$ cat config.mk
export PLATFORM = asap7
export DESIGN_NAME = banked_register_file
export DESIGN_NICKNAME = d
export VERILOG_FILES = /design/src/rtl/banked_register_file.sv
export SDC_FILE = /design/constraint.sdc
export NUM_CORES = 1
export LEC_CHECK = 0
export ABC_AREA = 0
export ABC_CLOCK_PERIOD_IN_PS = 410
export BUFFER_PORTS_ARGS = -buffer_cell BUFx2_ASAP7_75t_R
export CORE_MARGIN = 3
export CORE_UTILIZATION = 45
export CORNER = BC
export DETAILED_ROUTE_END_ITERATION = 6
export GPL_ROUTABILITY_DRIVEN = 1
export HOLD_SLACK_MARGIN = 2.0
export SLEW_MARGIN = 25
export SYNTH_ARGS = -nofsm -noshare
export SYNTH_HDL_FRONTEND = slang
export SYNTH_SLANG_ARGS = --single-unit
$ cat constraint.sdc
# times in ps, capacitances in fF
create_clock -name clk -period 410 [get_ports clk]
set_clock_uncertainty 5 [all_clocks]
set_input_delay 41 -clock clk [delete_from_list [all_inputs] [get_ports clk]]
set_output_delay 41 -clock clk [all_outputs]
set_load 5 [all_outputs]
$ cat src/rtl/banked_register_file.sv
// banked_register_file: PAIRS x 16-bit byte-writable register pairs with NRD
// registered read ports, a shadow bank and a sequential save/restore engine.
// Ports: clk, rst (async, active-high)
//   write : wr_en, wr_ready, wr_addr, wr_be, wr_data
//   read  : rd_en, rd_addr, rd_data (1-cycle latency, holds when not enabled)
//   ctx   : ctx_req, ctx_op (0 save, 1 restore), ctx_busy, ctx_done
// Option: define REGFILE_BYPASS_EN so a read returns the value written on the
//   same edge (external writes and restore copies); otherwise read-before-write.
module banked_register_file #(
    parameter int  PAIRS = 4,
    parameter int  NRD   = 2,
    localparam int AW    = $clog2(PAIRS)
) (
    input  logic              clk,
    input  logic              rst,
    input  logic              wr_en,
    output logic              wr_ready,
    input  logic [AW-1:0]     wr_addr,
    input  logic [1:0]        wr_be,
    input  logic [15:0]       wr_data,
    input  logic [NRD-1:0]    rd_en,
    input  logic [NRD*AW-1:0] rd_addr,
    output logic [NRD*16-1:0] rd_data,
    input  logic              ctx_req,
    input  logic              ctx_op,
    output logic              ctx_busy,
    output logic              ctx_done
);

    typedef enum logic [1:0] {
        S_IDLE,
        S_COPY,
        S_DONE
    } state_t;

    state_t        state;
    logic [AW-1:0] idx;
    logic          op_q;

    logic [15:0] active  [PAIRS];
    logic [15:0] shadow  [PAIRS];
    logic [15:0] act_nxt [PAIRS];
    logic [15:0] shd_nxt [PAIRS];
    logic [15:0] rd_src  [NRD];

    logic wr_fire;
    logic copy_save;
    logic copy_rest;

    assign wr_ready  = !ctx_busy;
    assign wr_fire   = wr_en && wr_ready;
    assign copy_save = (state == S_COPY) && !op_q;
    assign copy_rest = (state == S_COPY) && op_q;

    // Next-state of both banks. Writes and restore copies never overlap
    // because external writes are refused while the engine is busy.
    always_comb begin
        for (int p = 0; p < PAIRS; p++) begin
            act_nxt[p] = active[p];
            shd_nxt[p] = shadow[p];
            if (wr_fire && (wr_addr == AW'(p))) begin
                if (wr_be[1]) act_nxt[p][15:8] = wr_data[15:8];
                if (wr_be[0]) act_nxt[p][7:0]  = wr_data[7:0];
            end
            if (copy_rest && (idx == AW'(p)))
                act_nxt[p] = shadow[p];
            if (copy_save && (idx == AW'(p)))
                shd_nxt[p] = active[p];
        end
    end

    // Read mux; addresses with no matching pair return zero.
    always_comb begin
        for (int i = 0; i < NRD; i++) begin
            rd_src[i] = '0;
            for (int p = 0; p < PAIRS; p++) begin
                if (rd_addr[i*AW +: AW] == AW'(p)) begin
`ifdef REGFILE_BYPASS_EN
                    rd_src[i] = act_nxt[p];
`else
                    rd_src[i] = active[p];
`endif
                end
            end
        end
    end

    always_ff @(posedge clk or posedge rst) begin
        if (rst) begin
            for (int p = 0; p < PAIRS; p++) begin
                active[p] <= '0;
                shadow[p] <= '0;
            end
        end else begin
            for (int p = 0; p < PAIRS; p++) begin
                active[p] <= act_nxt[p];
                shadow[p] <= shd_nxt[p];
            end
        end
    end

    always_ff @(posedge clk or posedge rst) begin
        if (rst) begin
            rd_data <= '0;
        end else begin
            for (int i = 0; i < NRD; i++) begin
                if (rd_en[i])
                    rd_data[i*16 +: 16] <= rd_src[i];
            end
        end
    end

    // Context engine: one pair per COPY cycle, then a single DONE cycle.
    always_ff @(posedge clk or posedge rst) begin
        if (rst) begin
            state    <= S_IDLE;
            idx      <= '0;
            op_q     <= 1'b0;
            ctx_busy <= 1'b0;
            ctx_done <= 1'b0;
        end else begin
            unique case (state)
                S_IDLE: begin
                    ctx_done <= 1'b0;
                    if (ctx_req) begin
                        op_q     <= ctx_op;
                        idx      <= '0;
                        ctx_busy <= 1'b1;
                        state    <= S_COPY;
                    end
                end
                S_COPY: begin
                    idx <= idx + AW'(1);
                    if (idx == AW'(PAIRS - 1)) begin
                        ctx_done <= 1'b1;
                        state    <= S_DONE;
                    end
                end
                S_DONE: begin
                    ctx_done <= 1'b0;
                    ctx_busy <= 1'b0;
                    state    <= S_IDLE;
                end
                default: begin
                    ctx_done <= 1'b0;
                    ctx_busy <= 1'b0;
                    state    <= S_IDLE;
                end
            endcase
        end
    end

endmodule

$ cat asap7_excerpts/config.mk
# Excerpt of asap7/config.mk
# A value set with ?= is a default, which the design's own settings replace.
export DONT_USE_CELLS          = *x1p*_ASAP7* *xp*_ASAP7*
export DONT_USE_CELLS          += SDF* ICG*
export PLACE_DENSITY ?= 0.60
export MIN_ROUTING_LAYER       ?= M2
export MIN_CLK_ROUTING_LAYER   ?= M4
export MAX_ROUTING_LAYER       ?= M7
$ cat asap7_excerpts/tech.lef
# Excerpt of asap7/lef/asap7_tech_1x_201209.lef
LAYER M2
  TYPE ROUTING ;
  DIRECTION HORIZONTAL ;
  WIDTH 0.018 ;
  PITCH 0.045 0.036 ;
END M2
LAYER M3
  TYPE ROUTING ;
  DIRECTION VERTICAL ;
  PITCH 0.036 ;
  WIDTH 0.018 ;
END M3
LAYER M4
  TYPE ROUTING ;
  DIRECTION HORIZONTAL ;
  PITCH 0.048 ;
  WIDTH 0.024 ;
END M4
LAYER M5
  TYPE ROUTING ;
  DIRECTION VERTICAL ;
  PITCH 0.048 ;
  WIDTH 0.024 ;
END M5
LAYER M6
  TYPE ROUTING ;
  DIRECTION HORIZONTAL ;
  PITCH 0.064 ;
  WIDTH 0.032 ;
END M6
LAYER M7
  TYPE ROUTING ;
  DIRECTION VERTICAL ;
  PITCH 0.064 ;
  WIDTH 0.032 ;
  TYPE ROUTING ;
  DIRECTION VERTICAL ;
END M7
# Excerpt of asap7/lef/asap7sc7p5t_28_R_1x_220121a.lef
SITE asap7sc7p5t
  CLASS CORE ;
  SIZE 0.054 BY 0.270 ;
END asap7sc7p5t
$ cat asap7_excerpts/setRC.tcl
# Excerpt of asap7/setRC.tcl
# kohm/um and fF/um, for estimates until the routed wires are extracted.
set_layer_rc -layer M2 -resistance 4.62311E-02 -capacitance 1.84542E-01
set_layer_rc -layer M3 -resistance 3.63251E-02 -capacitance 1.53955E-01
set_layer_rc -layer M4 -resistance 2.03083E-02 -capacitance 1.89434E-01
set_layer_rc -layer M5 -resistance 1.93005E-02 -capacitance 1.71593E-01
set_layer_rc -layer M6 -resistance 1.18619E-02 -capacitance 1.76146E-01
set_layer_rc -layer M7 -resistance 1.25311E-02 -capacitance 1.47030E-01
set_wire_rc -signal -resistance 3.23151E-02 -capacitance 1.73323E-01
set_wire_rc -clock -resistance 5.13971E-02 -capacitance 1.44549E-01
$ cat asap7_excerpts/cells.lib
/* Excerpt of the cell library that the flow read, with its values unchanged. It holds, for a
   selection of cell families, the type with the most instances after synthesis (run 1). It also
   covers part of the worst setup path after synthesis (run 1). Some of that path's arcs have their
   delay table, with only the index points near the path's slews and loads. Of an arc's conditions,
   only those that set its delay on the path are kept. Further tables are examples, with their first
   few index points only. All files have the units and conditions of the first. Everything else is
   left out. */
/* asap7/lib/NLDM/asap7sc7p5t_AO_RVT_FF_nldm_211120.lib.gz */
library (asap7sc7p5t_AO_RVT_FF_nldm_211120) {
  delay_model : table_lookup;
  capacitive_load_unit (1,ff);
  leakage_power_unit : "1pW";
  time_unit : "1ps";
  voltage_unit : "1V";
  nom_temperature : 0;
  nom_voltage : 0.77;
  operating_conditions (PVT_0P77V_0C) {
    process : 1;
    temperature : 0;
    voltage : 0.77;
  }
  lu_table_template (delay_template_7x7_x1) {
    variable_1 : input_net_transition;
    variable_2 : total_output_net_capacitance;
  }
  power_lut_template (power_template_7x7_x1) {
    variable_1 : input_transition_time;
    variable_2 : total_output_net_capacitance;
  }
  cell (AOI21x1_ASAP7_75t_R) {
    area : 0.11664;
    leakage_power () {
      value : 80.7926;
    }
    pin (Y) {
      direction : output;
      function : "(!A1 * !B) + (!A2 * !B)";
      internal_power () {
        related_pin : "B";
        when : "(!A1 * !A2)";
        rise_power (power_template_7x7_x1) {
          index_1 ("5, 10, 20");
          index_2 ("0.36, 0.72");
          values ( \
            "0.3248, 0.329582", \
            "0.319334, 0.321987", \
            "0.323579, 0.324528" \
          );
        }
      }
    }
    pin (A1) {
      direction : input;
      capacitance : 1.23979;
    }
    pin (A2) {
      direction : input;
      capacitance : 1.08977;
    }
    pin (B) {
      direction : input;
      capacitance : 1.24162;
    }
  }
  cell (AOI22x1_ASAP7_75t_R) {
    area : 0.1458;
    pin (Y) {
      direction : output;
      function : "(!A1 * !B1) + (!A1 * !B2) + (!A2 * !B1) + (!A2 * !B2)";
      timing () {
        related_pin : "B1";
        timing_sense : negative_unate;
        timing_type : combinational;
        when : "(!A1 * A2 * B2)";
        cell_rise (delay_template_7x7_x1) {
          index_1 ("10, 20");
          index_2 ("0.72, 1.44, 2.88");
          values ( \
            "10.5773, 12.4419, 16.1565", \
            "12.6833, 14.7445, 18.5666" \
          );
        }
      }
    }
    pin (A1) {
      direction : input;
      capacitance : 1.19891;
    }
    pin (A2) {
      direction : input;
      capacitance : 1.33496;
    }
    pin (B1) {
      direction : input;
      capacitance : 1.10319;
    }
    pin (B2) {
      direction : input;
      capacitance : 1.24856;
    }
  }
}
/* asap7/lib/NLDM/asap7sc7p5t_INVBUF_RVT_FF_nldm_220122.lib.gz */
library (asap7sc7p5t_INVBUF_RVT_FF_nldm_211120) {
  lu_table_template (delay_template_7x7_x1) {
    variable_1 : input_net_transition;
    variable_2 : total_output_net_capacitance;
  }
  cell (BUFx3_ASAP7_75t_R) {
    area : 0.08748;
    pin (Y) {
      direction : output;
      function : "A";
      timing () {
        related_pin : "A";
        timing_sense : positive_unate;
        timing_type : combinational;
        cell_rise (delay_template_7x7_x1) {
          index_1 ("10, 20, 40, 80");
          index_2 ("5.76, 11.52");
          values ( \
            "17.6644, 22.9715", \
            "20.3944, 25.6585", \
            "24.0605, 29.4169", \
            "28.8689, 34.2457" \
          );
        }
      }
    }
    pin (A) {
      direction : input;
      capacitance : 0.693513;
    }
  }
}
/* asap7/lib/NLDM/asap7sc7p5t_SIMPLE_RVT_FF_nldm_211120.lib.gz */
library (asap7sc7p5t_SIMPLE_RVT_FF_nldm_250407) {
  lu_table_template (delay_template_7x7) {
    variable_1 : input_net_transition;
    variable_2 : total_output_net_capacitance;
  }
  cell (AND2x2_ASAP7_75t_R) {
    area : 0.08748;
    cell_leakage_power : 91.3895;
    leakage_power () {
      value : 91.3895;
    }
    pin (Y) {
      direction : output;
      function : "(A * B)";
    }
    pin (A) {
      direction : input;
      capacitance : 0.565527;
    }
    pin (B) {
      direction : input;
      capacitance : 0.577011;
    }
  }
  cell (AND3x1_ASAP7_75t_R) {
    area : 0.08748;
    pin (Y) {
      direction : output;
      function : "(A * B * C)";
      timing () {
        related_pin : "A";
        timing_sense : positive_unate;
        timing_type : combinational;
        cell_rise (delay_template_7x7) {
          index_1 ("20, 40, 80");
          index_2 ("0.72, 1.44, 2.88");
          values ( \
            "19.8466, 22.4517, 26.9087", \
            "23.2598, 25.891, 30.4629", \
            "28.0943, 30.7526, 35.2763" \
          );
        }
      }
    }
    pin (A) {
      direction : input;
      capacitance : 0.653322;
    }
    pin (B) {
      direction : input;
      capacitance : 0.612447;
    }
    pin (C) {
      direction : input;
      capacitance : 0.645417;
    }
  }
}
/* asap7/lib/NLDM/asap7sc7p5t_SEQ_RVT_FF_nldm_220123.lib */
library (asap7sc7p5t_SEQ_RVT_FF_nldm_220123) {
  lu_table_template (delay_template_7x7) {
    variable_1 : input_net_transition;
    variable_2 : total_output_net_capacitance;
  }
  power_lut_template (passive_power_template_7x1) {
    variable_1 : input_transition_time;
  }
  cell (DFFASRHQNx1_ASAP7_75t_R) {
    area : 0.37908;
    leakage_power () {
      value : 190.671;
    }
    pin (QN) {
      direction : output;
      function : "IQN";
      timing () {
        related_pin : "CLK";
        timing_sense : non_unate;
        timing_type : rising_edge;
        cell_rise (delay_template_7x7) {
          index_1 ("5, 10");
          index_2 ("5.76, 11.52, 23.04");
          values ( \
            "55.9834, 72.4464, 103.23", \
            "57.5094, 74.0094, 104.727" \
          );
        }
      }
    }
    pin (CLK) {
      direction : input;
      capacitance : 0.503152;
      internal_power () {
        when : "(!D * !RESETN * !SETN * !QN)";
        rise_power (passive_power_template_7x1) {
          index_1 ("5, 10");
          values ( \
            "0.3345, 0.32966" \
          );
        }
      }
    }
    pin (D) {
      direction : input;
      capacitance : 0.623429;
    }
    pin (RESETN) {
      direction : input;
      capacitance : 0.802909;
    }
    pin (SETN) {
      direction : input;
      capacitance : 1.16446;
    }
    ff (IQN,IQNN) {
      clear : "!SETN";
      clocked_on : "CLK";
      next_state : "!D";
      preset : "!RESETN";
    }
  }
}
* Word-level counts from Yosys, hierarchy flattened
Index checks and enable logic that the tools add are counted.
** Word-level totals
- Register bits :: 167
- Logic and storage cells :: 110
** Cells by class
- Multiplexer cells :: 27
- Equality and inequality tests :: 15
- Bitwise operators :: 1
- Reductions and logical operators :: 47
- $add $sub $neg :: 1
** Operators with widths (number)
- $mux 16 :: 16
- $reduce_bool 2->1 :: 13
- $reduce_and 2->1 :: 12
- $eq 2x2->1 const B :: 8
- $mux 8 :: 2
- $logic_and 1x1->1 :: 15
- $eq 2x1->1 const B :: 5
- $logic_not 2->1 :: 5
- $pmux 2 s2 :: 2
- $mux 2 :: 3
- $mux 1 :: 3
- $add 2x1->2 const B :: 1
- $logic_not 1->1 :: 2
- $ne 2x1->1 const B :: 1
- $ne 2x2->1 const B :: 1
- $pmux 1 s2 :: 1
- $not 1->1 :: 1

* Longest topological paths before layout
Gate-level depths: netlist (run 1).
- Word-level depth :: 5
- Depth in mapped cells :: 7
- Depth with buffers taken out :: 4

* Least setup slack after synthesis (run 1)
Ideal clock, no wire load.
- Kind :: reg2reg
- Start point :: register ctx_busy
- End point :: register active[24] (netlist name)
- Cell stages (with the launch flop) :: 6
- Buffers on the path :: 1
- Path slack :: 219.5 ps
- Data arrival time :: 170.0 ps
- Library setup time :: 15.4 ps
- Path through :: DFFASRHQNx1 AND3x1 AND3x1 BUFx3 AOI21x1 AOI22x1
** On the way
- Cells in the longest elaborated chain, start to end :: 5
** RTL lines
- start: declaration :: RTL line 26 : output logic ctx_busy,
- start signal: assignment :: RTL line 119 : ctx_busy <= 1'b0;
- start signal: assignment :: RTL line 128 : ctx_busy <= 1'b1;
- start signal: assignment :: RTL line 141 : ctx_busy <= 1'b0;
- $logic_not 1->1 :: RTL line 50 : assign wr_ready = !ctx_busy;
- $logic_and 1x1->1 :: RTL line 51 : assign wr_fire = wr_en && wr_ready;
- $logic_and 1x1->1 :: RTL line 61 : if (wr_fire && (wr_addr == AW'(p))) begin
- $reduce_bool 2->1 (no line)
- $reduce_and 2->1 (no line)
- end signal: indexed assignment :: RTL line 96 : active[p] <= act_nxt[p];
- end: declaration :: RTL line 40 : logic [15:0] active [PAIRS];
Every way passes these cells.
A chain may end at the register's enable or synchronous reset.

* Worst setup path in the final report (run 1)
- Start point :: register state[0]
- End point :: register active[4] (netlist name)
** On the way
- Cells in the longest elaborated chain, start to end :: 5
- Elaborated cells between the ends (all ways) :: 7
- Those cells by class :: 1 x eq/ne; 1 x mux; 5 x reduce/logical
** RTL lines
- start: declaration :: RTL line 36 : state_t state;
- start signal: assignment :: RTL line 116 : state <= S_IDLE;
- start signal: assignment :: RTL line 129 : state <= S_COPY;
- start signal: assignment :: RTL line 136 : state <= S_DONE;
- $eq 2x1->1 * :: RTL line 53 : assign copy_rest = (state == S_COPY) && op_q;
- $logic_and 1x1->1 * :: RTL line 53
- $logic_and 1x1->1 * :: RTL line 65 : if (copy_rest && (idx == AW'(p)))
- $reduce_bool 2->1 (no line)
- $reduce_and 2->1 (no line)
Every way passes the cells marked *; elsewhere a longest branch is shown, timed or not.

* Use of the excerpt's cells after synthesis (run 1)
** Instances and area
- DFFASRHQNx1 :: number 167, area 63.306 um^2
- AOI21x1 :: number 160, area 18.662 um^2
- AND2x2 :: number 130, area 11.372 um^2
- AOI22x1 :: number 64, area 9.331 um^2
- BUFx3 :: number 16, area 1.400 um^2
- AND3x1 :: number 7, area 0.612 um^2
- other types (24) :: number 254, area 24.028 um^2
- total :: number 798, area 128.712 um^2

* Slew, load and delay along the worst setup path after synthesis (run 1)
Ideal clock, no wire load.
** Start of the path
- Kind :: reg2reg
- Clock arrival at the launching flip-flop :: 0.0 ps
** Arc by arc
- DFFASRHQNx1 :: timing arc CLK -> QN, edge in and out rise -> rise, input transition 0.0 ps, output load 8.59 fF, arc delay 62.5 ps
- AND3x1 :: timing arc A -> Y, edge in and out rise -> rise, input transition 59.8 ps, output load 2.58 fF, arc delay 31.9 ps
- AND3x1 :: timing arc C -> Y, edge in and out rise -> rise, input transition 20.6 ps, output load 4.13 fF, arc delay 29.6 ps
- BUFx3 :: timing arc A -> Y, edge in and out rise -> rise, input transition 28.6 ps, output load 9.85 fF, arc delay 25.7 ps
- AOI21x1 :: timing arc A2 -> Y, edge in and out rise -> fall, input transition 23.0 ps, output load 1.10 fF, arc delay 9.5 ps
- AOI22x1 :: timing arc B1 -> Y, edge in and out fall -> rise, input transition 12.0 ps, output load 0.62 fF, arc delay 10.7 ps
** At the end point
- Data arrival time :: 170.0 ps
- Required time :: 389.6 ps
- Path slack :: 219.5 ps

==> results.txt, run 1 <==
- Filler Cell Count: 1445
- Measured in cells, the most critical reg-to-reg path has a length of 5.
* Boundary pin count: 66
* M4 wire length: 311 µm
* Flip-flop and latch count after synthesis: around 170
- IR analysis of the VDD net gives a maximum drop of around 5600 µV.
- In the routed layout, each cell is associated on average with a via count of roughly 7.5.
- Starting DRT DRC Count: ~230
- WP data required: 452 ps
* Synth unique cells: 30
- Synth Instances: roughly 800
- Slew of the pin with the lowest slew margin: around 190 ps
* Element type at the critical path start: register
* Number of nets with antenna violations after routing: 0
- Root Buffer: BUFx4_ASAP7_75t_R
* Maximum buffer depth of the clock tree: 2
* Internal power of the cells: 1.97 mW
- Clock slew seen by the registers of the worst setup and hold paths: about 13 ps
- Data on the critical path arrives at its endpoint at between 200 and 300 ps.
- Worst R2R Setup Slack: 153 ps
- Crit-path max cell delay: just under 70 ps
- Cell with the most instances after synthesis: DFFASRHQNx1_ASAP7_75t_R
* Leakage: ~73 nW
* Critical R2R Capture: active[4]
- Part of the cycle the worst path needs: 0.628
* Share of the yosys chip area belonging to registers: 0.492
- The H-tree was split into 4 levels.
* Yosys top cell area share: 0.492
* Layout cell share with drive strength beyond 1: 0.355
- Relative to the synthesized area, the layout overhead comes to 13.3%.
- Die width: 22.9 µm
- The run finished with clean final reports.
- Diodes inserted: 0
* Grt ovf: 0
- The die is approximately 23 µm tall.
* Drt drc: 0
- In this run the power spent charging and discharging nets is roughly 1.2 mW.
- The wire-length estimate of the detail-placed layout is about 2100 µm.
* Initial Util: 0.464
- Final estimated routing congestion in global placement: approximately 0.55
- After layout, the design draws a total of 3.14 mW.
- Total Nets Final: 1048
- Worst slew margin relative to its limit: 0.407
- Placed cell areas: 140 µm²
- The clock period could shrink to approximately 260 ps.
* Buffer count from post-CTS setup fixing: 0
- Ys flop type: DFFASRHQNx1_ASAP7_75t_R
- Core area: ~280 µm²
- Summing all multi-input logic gate instances after layout gives roughly 58 µm².
- Wire length the detailed router placed on M2: 1290 µm
- The critical path is of the reg2reg type.
* Warning count from the yosys run: 1
- First-pass iteration count of the detailed router: 4
* Largest net degree at the start of global routing: 51
* Post-synthesis cell area: ~130 µm²
- The number of endpoints with negative hold slack in the final report was 0.
- Total Routing Usage GR: 0.0668
* Total Negative Setup Slacks: 0 ps
- Signal routing reaches up to M5.
* Vias in the first global route: 7431
- Of all nets on the critical path, the largest fanout is 21.
- STA classifies the critical path endpoint as a register.
- Sink count of the clock tree: roughly 170
- Via count: around 8600
- For this block, the routed nets add up to between 2000 and 3000 µm of wire.
* Final hold slack: approximately 4.4 ps
* Worst reg2reg path startpoint: state[0]
- Among all stages on the critical path, the largest delay is contributed by DFFASRHQNx1_ASAP7_75t_R.
* Die area: 525 µm²
- Fraction of registers with async set/reset: 1.00
- Combinational power share: 0.397
- WL per Instance: between 2 and 3 µm
* Detailed-routed wire length on M3: around 1200 µm
- Ranking of synthesized cells by area: DFFASRHQNx1_ASAP7_75t_R 49%, AOI21x1_ASAP7_75t_R 14%, AND2x2_ASAP7_75t_R 8.8%
* Power share of the sequential group: 0.436
- Measured on the finished design, the core utilization comes to 0.526.
- Switching share of power: 0.373
* CP Cell Sequence: INVx3, AND4x2, BUFx6f, AOI21x1, AOI22x1
- The tightest min-delay check is of the in2async type.
- After clock tree synthesis, the flow added hold-fix buffers numbering 21.
- First-pass GRT wire length: about 4500 µm
* Inserted Clock Buffers: 17
* CTS tree: built
- Standard-cell rows: between 60 and 70
- Clock network fraction of design power: 0.167
- The final max-slew violation count is 0.
- Count of instances resized after the clock tree is built: 0
- Setup repair after global routing left no endpoint under its margin.
- Total power divided by cell area: around 22000 nW/µm²
- Based on the critical path, the design can be clocked at up to around 4000 MHz.
- Post-synthesis cell type with the largest combined area: DFFASRHQNx1_ASAP7_75t_R
* Average instance area after synthesis: ~0.16 µm²
* Setup violation total in the final timing report: 0
- Most used standard cells in the synthesized netlist: 167 x DFFASRHQNx1_ASAP7_75t_R, 160 x AOI21x1_ASAP7_75t_R, 130 x AND2x2_ASAP7_75t_R, 64 x AOI22x1_ASAP7_75t_R, 64 x OR2x2_ASAP7_75t_R
* Post-route cell area: between 100 and 150 µm²
- In the final layout, flip-flops and latches occupy around 63 µm².
- Port Buffer Count: between 60 and 70
- Clock latency on the worst-skew pair, taken at its later pin, is between 60 and 70 ps.
* Max_cap viols: 0
-- registers in the layout, summed over array words and instances (netlist names) --
name,count
active,64
state,2
ctx_busy,1
shadow,64
idx,2
ctx_done,1
rd_data,32
op_q,1
-- worst max path at each step --
stage	startpoint	to	slack, ps	cells after the start
after floorplan	rst	active[0]	50	1
after global placement	state[0]	active[6]	169	5
after detailed placement	state[0]	active[22]	165	4
after CTS	state[0]	active[4]	160	5
after global routing	state[0]	active[4]	147	5
final	state[0]	active[4]	153	5
-- critical path, delay by kind of cell, from the launching register on --
kind / cells / cell delay [ps]
AOI/OAI and AO/OA: 2 / 25
DFF: 1 / 68
buffers and inverters: 2 / 54
and+or+nand+nor: 1 / 68
-- power by group through the flow --
stage,logic (mW),clock network (mW),registers [mW]
3_3_place_gp,1.23,0,1.38
3_5_place_dp,1.24,0,1.38
5_1_grt,1.31,0.550,1.39
6_report,1.25,0.525,1.37
2_1_floorplan,1.15,0,1.33
4_1_cts,1.25,0.533,1.36
-- layer usage --
layer	vias to the layer above	global-route usage
M6	0	0
M4	56	0.0246
M1	3074	-
M3	492	0.109
M7	-	0
M5	0	0.0164
M2	4960	0.180
-- cell usage in the layout, fill, tap and decap left out --
cell type and instances:
NOR2x1_ASAP7_75t_R 2, AND5x1_ASAP7_75t_R 9, OR3x1_ASAP7_75t_R 1, BUFx4_ASAP7_75t_R 1, AO21x1_ASAP7_75t_R 34, OAI21x1_ASAP7_75t_R 1, AOI21x1_ASAP7_75t_R 160, BUFx6f_ASAP7_75t_R 2
AOI22x1_ASAP7_75t_R 64, OAI22x1_ASAP7_75t_R 1, OA222x2_ASAP7_75t_R 32, AND2x2_ASAP7_75t_R 130, NAND2x1_ASAP7_75t_R 6, OR4x1_ASAP7_75t_R 1, AND4x2_ASAP7_75t_R 2, INVx1_ASAP7_75t_R 43
INVx4_ASAP7_75t_R 5, OR2x2_ASAP7_75t_R 64, TIEHIx1_ASAP7_75t_R 167, OR3x4_ASAP7_75t_R 1, OR3x2_ASAP7_75t_R 2, INVx6_ASAP7_75t_R 1, BUFx3_ASAP7_75t_R 5, OR4x2_ASAP7_75t_R 2
BUFx10_ASAP7_75t_R 16, BUFx2_ASAP7_75t_R 87, DFFASRHQNx1_ASAP7_75t_R 167, INVx3_ASAP7_75t_R 7, OR5x1_ASAP7_75t_R 1, INVx5_ASAP7_75t_R 2, AND3x1_ASAP7_75t_R 7, OA21x2_ASAP7_75t_R 3
BUFx8_ASAP7_75t_R 3
-- logic make-up after synthesis --
group | count (synthesis) | share of synthesized area
other | 1 | 0.000340
AO/OA/AOI/OAI | 295 | 0.289
buffers and inverters | 107 | 0.0605
flip-flops | 167 | 0.492
AND/OR/NAND/NOR | 228 | 0.159
-- area by class of cell --
type / count / area share
Clock buffer: 21 / 0.0272
Timing Repair Buffer: 93 / 0.0480
Tap cell: 122 / 0.0244
Inverter: 48 / 0.0157
Tie cell: 167 / 0.0501
Clock inverter: 10 / 0.00590
Sequential cell: 167 / 0.434
Multi-Input combinational cell: 523 / 0.395
-- per-stage QoR --
stage,std cells,setup WS (ps)
after global placement,1099,169
after CTS,1151,160
after global routing,1151,147
after floorplan,964,50.0
after detailed placement,1099,165
final,1151,153
No activity file was read; power rests on OpenSTA's default activity.
==> inputs of run 2 (changes only) <==
Settings changed: ABC_CLOCK_PERIOD_IN_PS 410 to 250.
Clock period 410 ps to 250 ps, I/O delays scaled along.
==> run 2 against run 1 <==
Compared with the run above: highest routed layer unchanged; setup slack got worse by 120 ps; combinational power rose by 68%; register-to-register slack got worse by 120 ps; global-route usage rose by 0.056 points; sequential power rose by 64%; largest cell class unchanged; power rose by 65%; final cell count rose by 4.5%.
==> results.txt, run 2 (synthesized netlist as in run 1, its figures left out) <==
- Number of levels in the clock H-tree: 4
- Input and output buffers added on the ports amount to 65.
- Total Negative Setup Slacks: 0 ps
- Once the clock tree was built, the resizer swapped 0 gates to a different size.
- Fin crit period: between 200 and 250 ps
* Die width: roughly 23 µm
* Largest vdd supply drop: 7380 µV
* Total Nets Final: ~1100
- Insertion delay to the later sink of the worst-skew pair: 64 ps
- CP Cell Sequence: NOR2x1, AND4x2, BUFx6f, AOI21x1, BUFx2, AOI22x1
* Max_cap viols: 0
* First-pass GRT wire length: 4550 µm
- Summed over all nets, wire length on M3 after detailed routing comes to about 1300 µm.
- Pin placement for this block handled 66 I/O pins.
- Largest net degree at the start of global routing: between 50 and 60
- After floorplanning, the core was divided into between 60 and 70 placement rows.
* Part of the cycle the worst path needs: 0.883
- Area delta synth->final: 16.7%
- Summed over all nets, the half-perimeter wirelength after detailed placement is between 2000 and 2500 µm.
* Detail-routed via count per cell: around 7.3
- The share of total power dissipated in combinational logic is 0.407.
- For the pin with the worst max-slew slack, the measured transition is approximately 130 ps.
- Final estimated routing congestion in global placement: between 0.5 and 0.6
- TritonCTS built the clock tree.
- Core area: about 280 µm²
- Vias in the first global route: 7721
* Maximum buffer depth of the clock tree: 2
* Max Fclk: roughly 4500 MHz
- WL per Instance: between 2 and 2.5 µm
- Cell with the biggest individual delay on the critical path: DFFASRHQNx1_ASAP7_75t_R
* Clock network fraction of design power: 0.162
- Of the cells placed in the final design, the portion with a size suffix greater than 1 is 0.386.
* Final design utilization: 0.541
* Worst setup slack after layout: 29.2 ps
* Routed wire length: approximately 3000 µm
- Crit-path max cell delay: about 69 ps
* Worst-path maximum fanout: 32
- Of the total power, the share spent switching nets is 0.376.
- Drt drc: 0
- Worst path top cell family by delay: flip-flops
* Power share of the sequential group: 0.432
- Data on the critical path arrives at its endpoint at approximately 260 ps.
- Before CTS, the worst setup slack after placement is 42.2 ps.
- Wire length the detailed router placed on M2: 1310 µm
* Inserted Clock Buffers: 17
- Power dissipated by switching net loads: 1.95 mW
- The number of endpoints with negative hold slack in the final report came to 0.
* Root Buffer: BUFx4_ASAP7_75t_R
- The design draws just over 5 mW.
- Via count: between 8000 and 9000
- The critical path contains buffers and inverters numbering 2 combined.
- STA classifies the critical path startpoint as a register.
- The internal portion of the total power is between 3 and 4 mW.
- Chip height: roughly 23 µm
- CP endpoint kind: register
- The worst setup path is of the reg2reg kind.
* Starting DRT DRC Count: ~260
* M4 wire length: about 270 µm
- Total power divided by cell area: roughly 34000 nW/µm²
- Worst slew margin relative to its limit: 0.585
- Number of nets with antenna violations after routing: 0
- Setup violation total in the final timing report: 0
* Most frequent cells in the layout: 167 x DFFASRHQNx1_ASAP7_75t_R, 167 x TIEHIx1_ASAP7_75t_R, 160 x AOI21x1_ASAP7_75t_R, 130 x AND2x2_ASAP7_75t_R, 120 x BUFx2_ASAP7_75t_R
- The largest registers in the layout are active x64, shadow x64, rd_data x32.
- The final max-slew violation count was 0.
- Leakage: around 77 nW
- In the global route stage, overall resource usage came out at 0.0674.
- Sink count of the clock tree: about 170
* Hold/Removal Path Class: in2reg
- The die covers roughly 520 µm².
- Diodes inserted: 0
* Result of the run: complete, no violations
- The pre-antenna-repair detailed-routing pass consisted of 4 iterations.
* WP data required: between 200 and 300 ps
- Initial Util: 0.464
- Summed over all layers, the global routing overflow is 0.
* Clock slew seen by the registers of the worst setup and hold paths: between 10 and 15 ps
- Setup repair after global routing left no endpoint under its margin.
-- run 2: cell count changes in the layout (fill, tap and decap cells not counted), sizes merged --
cell	change
BUF	+51
INV	+1
-- run 2: worst paths after layout --
check,start,to,slack [ps],cells past startpoint
min in group asynchronous,rst,rd_data[27],14,5
max in group asynchronous,rst,active[21],136,6
setup reg to reg,idx[1],active[16],29,6
setup / recovery,idx[1],active[16],29,6
hold reg to reg,shadow[55],active[55],31,1
hold / removal,rd_en[0],rd_data[7],3,4
-- run 2: layout make-up --
| class | count | area (µm²) |
|---|---|---|
| Timing Repair Buffer | 146 | 11.6 |
| Tap cell | 122 | 3.56 |
| Tie cell | 167 | 7.30 |
| Clock buffer | 19 | 3.67 |
| Sequential cell | 167 | 63.3 |
| Multi-Input combinational cell | 523 | 57.6 |
| Fill cell | 1468 | 127 |
| Clock inverter | 11 | 0.919 |
| Inverter | 48 | 2.29 |
-- run 2: worst reg2reg max path, stage by stage (launching register included) --
cell                     delay [ps]
DFFASRHQNx1_ASAP7_75t_R          69
NOR2x1_ASAP7_75t_R               20
AND4x2_ASAP7_75t_R               28
BUFx6f_ASAP7_75t_R               23
AOI21x1_ASAP7_75t_R              33
BUFx2_ASAP7_75t_R                18
AOI22x1_ASAP7_75t_R               9
-- run 2: layer usage --
metal | global-route usage | part of all wire
M5 | 0.0156 | 0.024
M6 | 0 | 0
M3 | 0.120 | 0.44
M4 | 0.0204 | 0.091
M2 | 0.175 | 0.44
M7 | 0 | 0
-- run 2: stage by stage --
step / hold slack, ps / instances / area [µm²]
5_1_grt: 2.53 / 1203 / 150
4_1_cts: 2.19 / 1201 / 150
3_3_place_gp: 32.7 / 1119 / 142
2_1_floorplan: 24.5 / 964 / 136
3_5_place_dp: 32.8 / 1119 / 142
6_report: 3.45 / 1203 / 150
-- run 2: timing repair --
item,in CTS,in global routing
endpoints found under the hold margin,145,6
setup buffers,0,0
hold buffers,52,2
-- run 2: power by group through the flow --
stage / clock (mW) / combinational [mW] / sequential, mW
2_1_floorplan: 0 / 1.89 / 2.16
3_3_place_gp: 0 / 2.06 / 2.25
3_5_place_dp: 0 / 2.08 / 2.25
4_1_cts: 0.846 / 2.11 / 2.23
5_1_grt: 0.873 / 2.20 / 2.27
6_report: 0.837 / 2.10 / 2.24
==> inputs of run 3 (changes only) <==
Settings changed: MAX_ROUTING_LAYER set to M5.
==> run 3 against run 2 <==
Compared with the run above: clock power is 2% higher; power rose by 0.39%; highest routed layer unchanged; setup slack improved by 0.73 ps; critical path type unchanged.
==> results.txt, run 3 (synthesized netlist as in run 1, its figures left out) <==
* Leakage: 77.6 nW
- Via count: between 8000 and 9000
* Standard-cell rows: about 60
- Worst reg2reg path startpoint: idx[1]
* Inserted Clock Buffers: 17
- Across the run, the number of max-cap violations was 0.
- Routability-driven placement finished with a final weighted congestion of ~0.6.
- The final max-slew violation count is 0.
- The flow ran to the end, and the final reports show no timing, DRC or antenna violations.
* Number of standard cells in the layout, taps in and fillers out: 1211
* Root Buffer: BUFx4_ASAP7_75t_R
* Core area: 277 µm²
* Hold/Removal Path Class: in2reg
- The finished cells cover about 150 µm².
- In this run, the number of DRC markers left after iteration 0 of detailed routing was around 260.
* Worst slew margin relative to its limit: 0.499
* Final design utilization: 0.543
* Clock slew seen by the registers of the worst setup and hold paths: ~13 ps
- Summed over all nets, the half-perimeter wirelength after detailed placement is 2130 µm.
- Layout cell share with drive strength beyond 1: 0.390
- The final layout contains 1108 nets.
* Detail-routed via count per cell: 7.26
- Die area: 525 µm²
- The worst path needs roughly 220 ps of the cycle, external delays included.
* Grt ovf: 0
- Broken down by cell family, the worst path's largest delay share belongs to flip-flops.
* First-pass GRT wire length: 4590 µm
- Walking the worst path, the cells encountered are NOR2x1, AND4x2, BUFx6f, AOI21x1, BUFx2, AOI22x1.
* First-pass iteration count of the detailed router: 4
- The count of buffers added on input and output ports is 65.
- After detailed routing, the wire length on M2 is ~1300 µm.
* Largest net degree at the start of global routing: 63
- M4 wire length: just under 300 µm
- In this run, placement finished with an instance count of approximately 1100.
- The clock reaches the later pin of the worst-skew pair after about 65 ps.
- Summing all placed instances gives a cell area of about 140 µm².
- WL per Instance: roughly 2.5 µm
- The worst register-to-register path has a setup slack of 30 ps.
- Largest vdd supply drop: 8320 µV
* Worst hold start: wr_data[9]
* Drt drc: 0
- Worst-path maximum fanout: 32
- At the worst endpoint, the required time is about 290 ps.
- between 60 and 70 I/O pins were placed.
- Vias in the first global route: roughly 7700
- Derived from the worst setup path, the maximum achievable clock frequency is between 4000 and 5000 MHz.
* Final total power: 5.20 mW
* Final hold slack: ~4.5 ps
* Setup violation total in the final timing report: 0
- For the final routed database, the setup TNS stands at 0 ps.
- Cell count of the worst reg-to-reg path: 6
* Filler Cell Count: ~1500
- Diodes inserted: 0
- Element type at the critical path start: register
- In the detailed route, the total length drawn on M3 is 1310 µm.
* CTS tree: built
- Critical path class: reg2reg
* End point of the most critical hold path: active[41]
- Part of the cycle the worst path needs: 0.880
* Most frequent cells in the layout: 167 x DFFASRHQNx1_ASAP7_75t_R, 167 x TIEHIx1_ASAP7_75t_R, 160 x AOI21x1_ASAP7_75t_R, 131 x BUFx2_ASAP7_75t_R, 130 x AND2x2_ASAP7_75t_R
* Number of cells on the worst hold path: 5
- Endpoints failing hold: 0
* Sink count of the clock tree: around 170
- Worst Setup Slack post-DPL: between 40 and 50 ps
- Setup repair after global routing missed its margin: false
- Registers with the most flip-flops: active x64, shadow x64, rd_data x32
* Cell with the biggest individual delay on the critical path: DFFASRHQNx1_ASAP7_75t_R
- Critical R2R Capture: active[17]
* Worst setup slack after layout: roughly 30 ps
- Chip height: ~23 µm
* Count of instances resized after the clock tree is built: 0
- Maximum buffer depth of the clock tree: 2
* Total Routing Usage GR: 0.0887
* Number of levels in the clock H-tree: 4
* Routed wire length: roughly 3000 µm
- Area delta synth->final: 17.0%
* Slew of the pin with the lowest slew margin: roughly 160 ps
- Together, buffers and inverters on the worst path number 2.
- The initial utilization of the core area, before any placement, comes to 0.464.
* Crit-path max cell delay: 69 ps
- Measured along the x axis, the die boundary spans ~23 µm.
- CP endpoint kind: register
* Arr. time, crit path: about 260 ps
* Total power divided by cell area: about 35000 nW/µm²
- The count of nets left with antenna violations once routing finished came out at 0.
-- run 3: cell types whose count changed in the layout (fill, tap and decap cells not counted) --
cell,before,now
BUFx8_ASAP7_75t_R,0,2
INVx3_ASAP7_75t_R,10,9
BUFx2_ASAP7_75t_R,120,131
BUFx12_ASAP7_75t_R,1,0
INVx4_ASAP7_75t_R,2,1
INVx5_ASAP7_75t_R,3,4
BUFx6f_ASAP7_75t_R,9,6
-- run 3: how the worst max path moves through the flow --
stage | start | cells past startpoint | endpoint | slack [ps]
floorplan | ctx_busy | 5 | active[24] | 60
global placement | idx[1] | 4 | shadow[22] | 47
detailed placement | idx[1] | 4 | shadow[21] | 46
CTS | idx[1] | 6 | active[17] | 37
global route | idx[1] | 6 | active[17] | 26
finish | idx[1] | 6 | active[17] | 30
-- run 3: final cells by class --
type / count / area, µm² / area share
Tie cell: 167 / 7.30 / 0.0485
Inverter: 48 / 2.29 / 0.0152
Clock inverter: 10 / 0.860 / 0.00571
Clock buffer: 21 / 3.86 / 0.0257
Multi-Input combinational cell: 523 / 57.6 / 0.382
Sequential cell: 167 / 63.3 / 0.420
Timing Repair Buffer: 153 / 11.9 / 0.0787
Tap cell: 122 / 3.56 / 0.0236
-- run 3: metal layers --
layer	GRT usage	share of wire
M7	-	0
M6	-	0
M5	0.0156	0.024
M4	0.0215	0.099
M3	0.119	0.44
M2	0.177	0.44
-- run 3: power by group --
group          total, mW  internal, mW  switching (mW)
clock network      0.850         0.448           0.402
registers           2.24          1.74           0.499
logic               2.11          1.06            1.05
-- run 3: repair_timing --
item                                   4_1_cts  5_1_grt
hold buffers                                60        4
setup buffers                                0        0
endpoints found under the hold margin      208        7
-- run 3: worst register-to-register path, stage delays in order (launching register included) --
cell	delay, ps
DFFASRHQNx1_ASAP7_75t_R	69
NOR2x1_ASAP7_75t_R	18
AND4x2_ASAP7_75t_R	28
BUFx6f_ASAP7_75t_R	24
AOI21x1_ASAP7_75t_R	34
BUFx2_ASAP7_75t_R	18
AOI22x1_ASAP7_75t_R	10
